<file path="src/rtl/updn_cntr_pkg.sv">
// rtl/updn_cntr_pkg.sv - shared state and mode encodings for the up/down counter
package updn_cntr_pkg;

  typedef enum logic [3:0] {
    IDLE    = 4'b0001,
    CNT_UP  = 4'b0010,
    CNT_DWN = 4'b0100,
    OVRFLW  = 4'b1000
  } state_t;

  localparam logic [1:0] MODE_STOP = 2'b00;
  localparam logic [1:0] MODE_WRAP = 2'b01;
  localparam logic [1:0] MODE_SAT  = 2'b10;

endpackage

</file>
<file path="src/rtl/tc_event_cntr.sv">
// rtl/tc_event_cntr.sv - saturating count of terminal events
module tc_event_cntr #(
  parameter int WDTH = 8
) (
  input  logic            clk,
  input  logic            rst,
  input  logic            clr,
  input  logic            inc,
  output logic [WDTH-1:0] cnt
);

  localparam logic [WDTH-1:0] ONE = WDTH'(1);

  always_ff @(posedge clk) begin
    if (rst || clr) begin
      cnt <= '0;
    end else if (inc && (cnt != '1)) begin
      cnt <= cnt + ONE;
    end
  end

endmodule

</file>
<file path="src/rtl/updn_cntr_fsm.sv">
// rtl/updn_cntr_fsm.sv - up/down counter with one-hot FSM, STOP/WRAP/SAT modes; UPDN_CNTR_TC_CNT_EN adds tc_cnt
module updn_cntr_fsm
  import updn_cntr_pkg::*;
#(
  parameter int CNTR_WDTH   = 8,
  parameter int TC_CNT_WDTH = 8
) (
  input  logic                   clk,
  input  logic                   rst,
  input  logic                   act,
  input  logic                   up_dwn,
  input  logic [1:0]             mode,
  input  logic [CNTR_WDTH-1:0]   max_val,
  input  logic                   load,
  input  logic [CNTR_WDTH-1:0]   load_val,
  input  logic                   ovf_clr,
`ifdef UPDN_CNTR_TC_CNT_EN
  output logic [TC_CNT_WDTH-1:0] tc_cnt,
`endif
  output logic [CNTR_WDTH-1:0]   count,
  output logic                   ovrflw,
  output logic                   undrflw,
  output logic                   tc_pls,
  output logic [3:0]             state_o
);

  localparam logic [CNTR_WDTH-1:0] ONE = CNTR_WDTH'(1);

  state_t                 state_q, state_d;
  logic [CNTR_WDTH-1:0]   count_q, count_d;
  logic                   ovrflw_q, ovrflw_d;
  logic                   undrflw_q, undrflw_d;
  logic                   tc_pls_q;
  logic                   term_ev;
  logic [CNTR_WDTH-1:0]   clamp_val;
  logic [CNTR_WDTH-1:0]   dec_val;
  state_t                 run_next;

  assign clamp_val = (count_q > max_val) ? max_val : count_q;
  assign dec_val   = ((count_q - ONE) > max_val) ? max_val : (count_q - ONE);
  assign run_next  = act ? (up_dwn ? CNT_UP : CNT_DWN) : IDLE;

  always_comb begin
    state_d   = state_q;
    count_d   = count_q;
    ovrflw_d  = ovrflw_q;
    undrflw_d = undrflw_q;
    term_ev   = 1'b0;
    if (load) begin
      count_d   = (load_val > max_val) ? max_val : load_val;
      state_d   = IDLE;
      ovrflw_d  = 1'b0;
      undrflw_d = 1'b0;
    end else if (ovf_clr) begin
      ovrflw_d  = 1'b0;
      undrflw_d = 1'b0;
      if (state_q == OVRFLW) state_d = IDLE;
    end else begin
      case (state_q)
        IDLE: state_d = run_next;
        CNT_UP: begin
          state_d = run_next;
          if (count_q >= max_val) begin
            term_ev  = 1'b1;
            ovrflw_d = 1'b1;
            if (mode == MODE_WRAP) begin
              count_d = '0;
            end else begin
              count_d = clamp_val;
              if (mode != MODE_SAT) state_d = OVRFLW;
            end
          end else begin
            count_d = count_q + ONE;
          end
        end
        CNT_DWN: begin
          state_d = run_next;
          if (count_q == '0) begin
            term_ev   = 1'b1;
            undrflw_d = 1'b1;
            if (mode == MODE_WRAP) begin
              count_d = max_val;
            end else begin
              count_d = clamp_val;
              if (mode != MODE_SAT) state_d = OVRFLW;
            end
          end else begin
            count_d = dec_val;
          end
        end
        OVRFLW: state_d = OVRFLW;
        default: state_d = IDLE;
      endcase
    end
  end

  always_ff @(posedge clk) begin
    if (rst) begin
      state_q   <= IDLE;
      count_q   <= '0;
      ovrflw_q  <= 1'b0;
      undrflw_q <= 1'b0;
      tc_pls_q  <= 1'b0;
    end else begin
      state_q   <= state_d;
      count_q   <= count_d;
      ovrflw_q  <= ovrflw_d;
      undrflw_q <= undrflw_d;
      tc_pls_q  <= term_ev;
    end
  end

`ifdef UPDN_CNTR_TC_CNT_EN
  tc_event_cntr #(.WDTH(TC_CNT_WDTH)) u_tc_event_cntr (
    .clk (clk),
    .rst (rst),
    .clr (load | ovf_clr),
    .inc (term_ev),
    .cnt (tc_cnt)
  );
`endif

  assign count   = count_q;
  assign ovrflw  = ovrflw_q;
  assign undrflw = undrflw_q;
  assign tc_pls  = tc_pls_q;
  assign state_o = state_q;

endmodule

</file>
<file path="config.mk">
export PLATFORM = ihp-sg13g2
export DESIGN_NAME = updn_cntr_fsm
export DESIGN_NICKNAME = d
export VERILOG_FILES = /design/src/rtl/updn_cntr_pkg.sv /design/src/rtl/tc_event_cntr.sv /design/src/rtl/updn_cntr_fsm.sv
export SDC_FILE = /design/constraint.sdc
export NUM_CORES = 1
export LEC_CHECK = 0
export ABC_AREA = 0
export BUFFER_PORTS_ARGS = -buffer_cell sg13g2_buf_2
export CAP_MARGIN = 20
export CORE_MARGIN = 17
export CORE_UTILIZATION = 40
export CTS_CLUSTER_DIAMETER = 200
export DETAILED_ROUTE_END_ITERATION = 10
export PLACE_DENSITY_LB_ADDON = 0.15
export SETUP_SLACK_MARGIN = 0.1
export SYNTH_ARGS = -nofsm -noshare
export SYNTH_HDL_FRONTEND = slang
export SYNTH_HIERARCHICAL = 1
export SYNTH_SLANG_ARGS = --single-unit
</file>
<file path="constraint.sdc">
create_clock -name clk -period 2.35 [get_ports clk]
set_clock_uncertainty 0.1 [all_clocks]
set_input_delay 0.3525 -clock clk [delete_from_list [all_inputs] [get_ports clk]]
set_output_delay 0.3525 -clock clk [all_outputs]
set_load 0.02 [all_outputs]
</file>
== Word-level counts from Yosys, hierarchy flattened ==
Index checks and enable logic that the tools add are counted.
Word-level totals
  flip-flop bits (word level): 15
  bits of input ports: 24
  output and inout port bits: 15
  word-level logic and storage cells: 48
Cells by class
  add/subtract/negate cells: 2
  order comparisons: 4
  eq/ne operators: 8
  multiplexer cells: 22
  reductions and logical operators: 7
Operators by type and width (number)
  $mux 8: 9
  $gt 8x8->1: 3
  $mux 4: 6
  $pmux 4 s4: 1
  $pmux 8 s2: 1
  $add 8x1->8 const B: 1
  $ge 8x8->1: 1
  $logic_not 8->1: 1
  $sub 8x1->8 const B: 1
  $mux 3: 2
  $reduce_and 2->1: 3
  $eq 4x1->1 const B: 1
  $eq 4x2->1 const B: 1
  $eq 4x3->1 const B: 1
  $eq 4x4->1 const B: 1
  $ne 2x2->1 const B: 2
  $reduce_bool 3->1: 1
  $reduce_or 3->1: 1
  $eq 2x1->1 const B: 1
  $mux 1: 2
  $ne 2x1->1 const B: 1
  $pmux 1 s2: 1
  $reduce_or 2->1: 1

== Longest topological paths before layout ==
Gate-level depths: netlist of the first run.
  word-level depth: 7
  gate-level depth with buffers: 12
  depth with buffers taken out: 9

== Least setup slack after synthesis of the first run ==
OpenSTA, ideal clock, no wires.
  path type: input to register
  start point: input port max_val[5]
  end point: register count_q[0] (netlist: count[0])
  library setup time: 0.138 ns
  arrival time: 1.574 ns
  required time: 2.112 ns
  setup slack: 0.538 ns
  stages: 10
  buffers on the path: 1
  cells stage by stage: buf_1 -> nor2b_1 -> a21oi_1 -> o21ai_1 -> nand2_1 -> a21oi_2 -> mux2_1 -> a221oi_1 -> o21ai_1 -> a221oi_1
On the way
  word-level cells in the longest chain between the ends: 7
  elaborated cells on any way between the ends: 14
  classes of those cells: 4 x order compare; 10 x mux
RTL lines
  start: declaration: line updn_cntr_fsm.sv:13  | input logic [CNTR_WDTH-1:0] max_val,
  $gt 8x8->1: line updn_cntr_fsm.sv:39  | assign clamp_val = (count_q > max_val) ? max_val : count_q;
  $mux 8: line updn_cntr_fsm.sv:39
  $mux 8, on equally long branches: line updn_cntr_fsm.sv:81, updn_cntr_fsm.sv:66
  $mux 8, on equally long branches: line updn_cntr_fsm.sv:78, updn_cntr_fsm.sv:63
  $pmux 8 s2: line updn_cntr_fsm.sv:59  | case (state_q)
  $mux 8: line updn_cntr_fsm.sv:54  | end else if (ovf_clr) begin
  $mux 8 *: line updn_cntr_fsm.sv:49  | if (load) begin
  end signal: assignment: line updn_cntr_fsm.sv:106  | count_q <= count_d;
  end: declaration: line updn_cntr_fsm.sv:30  | logic [CNTR_WDTH-1:0] count_q, count_d;
Every way passes the cells marked *; elsewhere a longest branch is shown, timed or not. The select of a mux whose other input is x is not followed.
A chain may end at the register's enable or synchronous reset.

== Final worst setup path of the first run ==
  start point: register count_q[0] (netlist: count[0])
  end point: register count_q[0] (netlist: count[0])
On the way
  word-level cells in the longest chain between the ends: 7
  elaborated cells on any way between the ends: 15
  classes of those cells: 2 x add/sub; 3 x order compare; 9 x mux; 1 x reduce/logical
RTL lines (line)
  $sub 8x1->8 / $gt 8x8->1 (equally long branches): updn_cntr_fsm.sv:40, updn_cntr_fsm.sv:39
  $gt 8x8->1 / $mux 8 (equally long branches): updn_cntr_fsm.sv:40, updn_cntr_fsm.sv:39
  $mux 8, on equally long branches: updn_cntr_fsm.sv:40, updn_cntr_fsm.sv:66, updn_cntr_fsm.sv:81
  $mux 8, on equally long branches: updn_cntr_fsm.sv:78, updn_cntr_fsm.sv:63
  $pmux 8 s2 *: updn_cntr_fsm.sv:59
  $mux 8 *: updn_cntr_fsm.sv:54
  $mux 8 *: updn_cntr_fsm.sv:49
Marked as above.

==> results.json, run 1 <==
{
  "yosysTopAreaCell": "dfrbpq_1",
  "timing.rr.start": "count[0]$_SDFFE_PP0P_",
  "wl_metal4_um": 268,
  "tns_ns": 0,
  "pwr_density_cell_mw_per_mm2": 203,
  "seq_area_frac_synth_pct": 19.7,
  "r2r_end": "count[0]$_SDFFE_PP0P_",
  "cts_setup_buffers": 0,
  "synth_area_leaders": "dfrbpq_1 20%, o21ai_1 8.5%, a21oi_1 7.6%",
  "seqCellArea_um2": 735,
  "cp_slowest_cell": "or4_1",
  "ff2ff_path_depth": 10,
  "metal2_usage_pct": 18.5,
  "reg2reg_slack_ns": 0.32,
  "place_inst": 376,
  "drive_gt1_share_pct": 13.4,
  "cts.clk_slew.worst_paths_ns": 0.04,
  "n_antenna_cell": 0,
  "cts.repair.resized": 0,
  "leakage_nw": 311,
  "worstSkewPairLatency_ns": 0.19,
  "finalHoldViolCount": 0,
  "ioPinCount": 39,
  "rows": 25,
  "first_global_vias": 2339,
  "cts.sinks": 15,
  "synth.distinct_cells": 34,
  "period_minus_slack_ns": 2.03,
  "synthCells": 321,
  "min_path_type": "reg -> reg",
  "post-dp-hpwl_mm": 7.31,
  "maxCapViolCount": 0,
  "synth_top_area_share_pct": 19.7,
  "metal3_wirelength_mm": 3.98,
  "wl_mm": 9.01,
  "tritoncts": "done",
  "fin_ws_ns": 0.323,
  "crit_path_end_kind": "flop",
  "start_util_pct": 41.0,
  "ant_nets": 0,
  "peakVddDrop_mv": 3.30,
  "gp_congestion": 0.471,
  "slew_violations": 0,
  "avgSynthCellArea_um2": 11.6,
  "detailroute.via_count": 2343,
  "antenna_found_initial": 0,
  "hold-path-endpoint": "ovrflw$_SDFFE_PP0P_",
  "fill_cells": 608,
  "core_area_mm2": 0.00907,
  "overflow": 0,
  "metal4_usage_pct": 0,
  "yosys_warnings": 3,
  "metal3_usage_pct": 11.4,
  "mostFrequentLayoutCell": "buf_2",
  "drv_fanout": 0,
  "ctsRootBufferMaster": "buf_4",
  "htree_levels": 2,
  "tightest_slew_ns": 0.281,
  "crit_fanout": 8,
  "fp.dieW_um": 130,
  "cts_buffers": 5,
  "grt_pass1_wl_mm": 14.3,
  "outcome": "finished clean",
  "initialDrtViolationCount": 174,
  "cp_cell_sequence": "or4_1, or2_2, o21ai_1, a221oi_1, and2_1, a22oi_1, buf_2, mux2_1, o21ai_1, a221oi_1",
  "layout_common_cells": "40 x buf_2, 37 x nand2_1, 35 x o21ai_1",
  "min_from": "ovrflw$_SDFFE_PP0P_",
  "fin_crit_sh_pct": 86.2,
  "nNetsFinal": 407,
  "fp.dieH_um": 130,
  "grt_max_degree": 9,
  "timing.slew.headroom_pct": 88.8,
  "cp_num_buf_inv": 1,
  "cp-start-kind": "flop",
  "routedWlPerCell_um": 23.6,
  "grt_use_total_pct": 7.25,
  "viasPerCell": 6.13,
  "fin_cells": 382,
  "clock_path_buffers": 2,
  "grt_busiest_layer": "Metal2",
  "holdPathStages": 2,
  "syn_to_final_growth_pct": 13.6,
  "pre_cts_slack_ns": 0.262,
  "port_buffers": 38,
  "cts_hold_buf": 0,
  "multiInputGateArea_mm2": 0.00266,
  "max_clock_freq_ghz": 0.493,
  "path_class": "reg -> reg",
  "drt_pass1_iterations": 4,
  "taps": 0,
  "wl_metal2_mm": 4.72,
  "cp.arrival_ns": 1.98,
  "fp.dieArea_mm2": 0.0170,
  "drcViolationCount": 0,
  "required_ns": 2.30,
  "cp_top_family": "simple AND/OR/NAND/NOR gates",
  "setup_viol": 0,
  "rsz0062_at_grt": "no",
  "cpPeakStageDelay_ns": 0.34,
  "netlist_area_mm2": 0.00372,
  "ys_ff_latch": 15
}
==> how the worst max path moves through the flow <==
stage | from | end | slack (ns) | depth (start not counted)
global placement | max_val[3] | count[0]$_SDFFE_PP0P_ | 0.33 | 12
CTS | count[0]$_SDFFE_PP0P_ | count[0]$_SDFFE_PP0P_ | 0.33 | 10
floorplan | max_val[5] | count[0]$_SDFFE_PP0P_ | 0.54 | 10
global route | count[0]$_SDFFE_PP0P_ | count[0]$_SDFFE_PP0P_ | 0.16 | 10
finish | count[0]$_SDFFE_PP0P_ | count[0]$_SDFFE_PP0P_ | 0.32 | 10
detailed placement | max_val[3] | count[0]$_SDFFE_PP0P_ | 0.26 | 12
==> state kept, by name, summed over array words and instances (netlist names) <==
register and count:
count 8, undrflw 1, state_o 4, ovrflw 1, tc_pls 1
==> tightest hold or removal path: stages, from the launching register on <==
cell      delay (ns)
dfrbpq_1        0.18
inv_1           0.03
a21oi_1         0.05
==> per-layer routing <==
layer | share of wire (%) | up-vias
Metal1 | - | 1242
Metal2 | 52 | 1051
Metal3 | 44 | 47
Metal4 | 3.0 | 3
Metal5 | 0.37 | -
==> cells in the mapped netlist <==
master	instances
nand2_1	37
o21ai_1	35
a21oi_1	31
nor2_1	23
inv_1	19
a221oi_1	17
dfrbpq_1	15
nand2b_1	15
buf_1	13
nor2b_1	12
mux2_1	11
a22oi_1	10
nor3_1	10
xor2_1	10
or2_1	8
buf_2	7
xnor2_1	7
and2_1	6
nand3_1	6
buf_4	4
nand3b_1	4
nand4_1	4
a21o_1	2
and3_1	2
nor4_1	2
or3_1	2
or4_1	2
a21oi_2	1
and3_2	1
nor2_2	1
nor3_2	1
nor4_2	1
or2_2	1
tiehi	1
==> cell type report <==
cell class	instances	area share [%]
Clock buffer	5	1.72
Clock inverter	1	0.129
Inverter	19	2.44
Multi-Input combinational cell	262	62.9
Sequential cell	15	17.4
Tie cell	15	2.57
Timing Repair Buffer	65	12.9
==> through the flow <==
| step | hold slack [ns] | total power (W) | instance area [µm²] | util [%] |
|---|---|---|---|---|
| after detailed placement | 0.182 | 0.000710 | 4150 | 45.8 |
| after global placement | 0.181 | 0.000712 | 4150 | 45.8 |
| after global routing | 0.209 | 0.000910 | 4230 | 46.6 |
| after CTS | 0.191 | 0.000859 | 4230 | 46.6 |
| after floorplan | 0.226 | 0.000630 | 3820 | - |
| final | 0.187 | 0.000860 | 4230 | 46.6 |
==> where the power goes <==
group	switching, W	internal [W]	total, W
combinational	0.000192	0.000147	0.000339
clock	0.0000681	0.0000793	0.000148
sequential	0.0000134	0.000360	0.000373
total	0.000273	0.000586	0.000860
==> cells by family after synthesis <==
logic type      synth area share [%]
other cells                    0.195
mux                             5.36
buf+inv                         8.58
simple gates                    32.8
flops                           19.7
compound gates                  26.7
xor+xnor                        6.63
Note: power is estimated with default switching activity, not from simulation.
==> run 2, diff against run 1 <==
CTS_BUF_LIST = sg13g2_buf_8   (was unset)
SYNTH_HIERARCHICAL = unset   (was 1)
==> results.json, run 2 <==
{
  "outcome": "finished clean",
  "finalHoldViolCount": 0,
  "ctsRootBufferMaster": "buf_8",
  "place_inst": 376,
  "period_minus_slack_ns": 2.02,
  "avgSynthCellArea_um2": 11.6,
  "rsz0062_at_grt": "no",
  "largest_reg_flops": 8,
  "timing.slew.headroom_pct": 89.0,
  "metal3_wirelength_mm": 4.02,
  "r2r_end": "count[0]$_SDFFE_PP0P_",
  "overflow": 0,
  "ff2ff_path_depth": 10,
  "multiInputGateArea_mm2": 0.00266,
  "cp-start-kind": "flop",
  "path_class": "reg -> reg",
  "post-dp-hpwl_mm": 7.31,
  "netlist_area_mm2": 0.00372,
  "n_antenna_cell": 0,
  "fin_cells": 382,
  "crit_end": "count[0]$_SDFFE_PP0P_",
  "pwr_density_cell_mw_per_mm2": 222,
  "cp.arrival_ns": 1.92,
  "startpoint": "count[0]$_SDFFE_PP0P_",
  "grt_max_degree": 9,
  "yosys_warnings": 1,
  "totalPowerFinal_w": 0.000951,
  "detailroute.via_count": 2344,
  "peakVddDrop_mv": 1.91,
  "ys_ff_latch": 15,
  "maxCapViolCount": 0,
  "port_buffers": 38,
  "drv_fanout": 0,
  "fp.dieW_um": 130,
  "mostFrequentLayoutCell": "buf_2",
  "reg2reg_slack_ns": 0.33,
  "cts_setup_buffers": 0,
  "wl_metal2_mm": 4.79,
  "required_ns": 2.26,
  "fill_cells": 599,
  "synth.distinct_cells": 34,
  "seqCellArea_um2": 735,
  "nNetsFinal": 407,
  "synthCells": 321,
  "final_core_util_pct": 47.1,
  "initialDrtViolationCount": 170,
  "routedWlPerCell_um": 23.6,
  "fp.dieArea_mm2": 0.0170,
  "first_global_vias": 2338,
  "synth_top_area_share_pct": 19.7,
  "wl_metal4_um": 202,
  "cts.clk_slew.worst_paths_ns": 0.02,
  "placedInstanceArea_mm2": 0.00415,
  "stdcell_area_mm2": 0.00428,
  "worstSkewPairLatency_ns": 0.14,
  "ioPinCount": 39,
  "timing.rr.start": "count[0]$_SDFFE_PP0P_",
  "antenna_found_initial": 0,
  "synth.most_common_cell": "nand2_1",
  "drive_gt1_share_pct": 13.4,
  "crit_path_end_kind": "flop",
  "cts_hold_buf": 0,
  "fp.dieH_um": 130,
  "cts_buffers": 5,
  "syn_to_final_growth_pct": 14.9,
  "cp_slowest_cell": "or4_1",
  "leakage_nw": 311,
  "grt_use_total_pct": 7.24,
  "min_path_type": "reg -> reg",
  "max_clock_freq_ghz": 0.496,
  "start_util_pct": 41.0,
  "wl_mm": 9.01,
  "cp_cell_sequence": "or4_1, or2_2, o21ai_1, a221oi_1, and2_1, a22oi_1, buf_2, mux2_1, o21ai_1, a221oi_1",
  "cts.sinks": 15,
  "crit_fanout": 8,
  "cpPeakStageDelay_ns": 0.34,
  "slew_violations": 0,
  "viasPerCell": 6.14,
  "gp_congestion": 0.471,
  "synth_area_leaders": "dfrbpq_1 20%, o21ai_1 8.5%, a21oi_1 7.6%",
  "core_area_mm2": 0.00907,
  "yosysTopAreaCell": "dfrbpq_1",
  "setup_viol": 0,
  "drcViolationCount": 0,
  "taps": 0,
  "tns_ns": 0,
  "layout_common_cells": "40 x buf_2, 37 x nand2_1, 35 x o21ai_1",
  "synthTopCellsByCount": "37 x nand2_1, 35 x o21ai_1, 31 x a21oi_1",
  "ys.flop_type": "dfrbpq_1",
  "fin_crit_sh_pct": 85.9,
  "seq_area_frac_synth_pct": 19.7,
  "drt_pass1_iterations": 4,
  "rows": 25,
  "tritoncts": "done",
  "ant_nets": 0,
  "grt_pass1_wl_mm": 14.3,
  "htree_levels": 2,
  "clock_path_buffers": 2,
  "cts.repair.resized": 0,
  "tightest_slew_ns": 0.275
}
## run 2: cell counts after synthesis
No cell type changed its count.
## run 2: final cells by class
| cell class | count | area share (%) |
|---|---|---|
| multi-input cells | 262 | 62.2 |
| flip-flops and latches | 15 | 17.2 |
| tie cells | 15 | 2.55 |
| inverters | 19 | 2.42 |
| clock inverters | 1 | 0.127 |
| repair buffers | 65 | 12.7 |
| clock buffers | 5 | 2.76 |
## run 2: worst max-delay path: cells and delay by family, from the launching register on
| family | cells | cell delay [ns] |
|---|---|---|
| and+or+nand+nor | 3 | 0.64 |
| AOI/OAI and AO/OA | 5 | 0.57 |
| DFF | 1 | 0.24 |
| muxes | 1 | 0.17 |
| buffers and inverters | 1 | 0.16 |
## run 2: how the worst min path moves through the flow
stage	start	depth (start not counted)	end
6_report	ovrflw$_SDFFE_PP0P_	2	ovrflw$_SDFFE_PP0P_
3_3_place_gp	ovrflw$_SDFFE_PP0P_	2	ovrflw$_SDFFE_PP0P_
2_1_floorplan	ovrflw$_SDFFE_PP0P_	2	ovrflw$_SDFFE_PP0P_
5_1_grt	undrflw$_SDFFE_PP0P_	2	undrflw$_SDFFE_PP0P_
4_1_cts	ovrflw$_SDFFE_PP0P_	2	ovrflw$_SDFFE_PP0P_
3_5_place_dp	ovrflw$_SDFFE_PP0P_	2	ovrflw$_SDFFE_PP0P_
## run 2: layer usage
layer	vias to the layer above	global-route usage [%]	share of wire (%)
Metal2	1057	18.5	53
Metal1	1244	-	-
Metal3	43	11.4	45
Metal5	-	0	0
Metal4	0	0	2.2
## run 2: cells by family (layout without fill, tap and decap cells)
family	Yosys count	count (layout)	synth area share [%]
compound gates	96	96	26.7
xor+xnor	17	17	6.63
buf+inv	43	90	8.58
flops	15	15	19.7
mux	11	11	5.36
other cells	1	15	0.195
simple gates	138	138	32.8
## run 2: where the power goes
part           switching, W  total [W]  internal, W
combinational      0.000191   0.000339     0.000147
sequential        0.0000130   0.000374     0.000361
clock             0.0000806   0.000238     0.000158
## run 2: through the flow
stage | hold slack (ns) | setup WS (ns)
3_5_place_dp | 0.182 | 0.262
5_1_grt | 0.206 | 0.162
4_1_cts | 0.187 | 0.334
3_3_place_gp | 0.181 | 0.332
6_report | 0.184 | 0.332
2_1_floorplan | 0.226 | 0.538
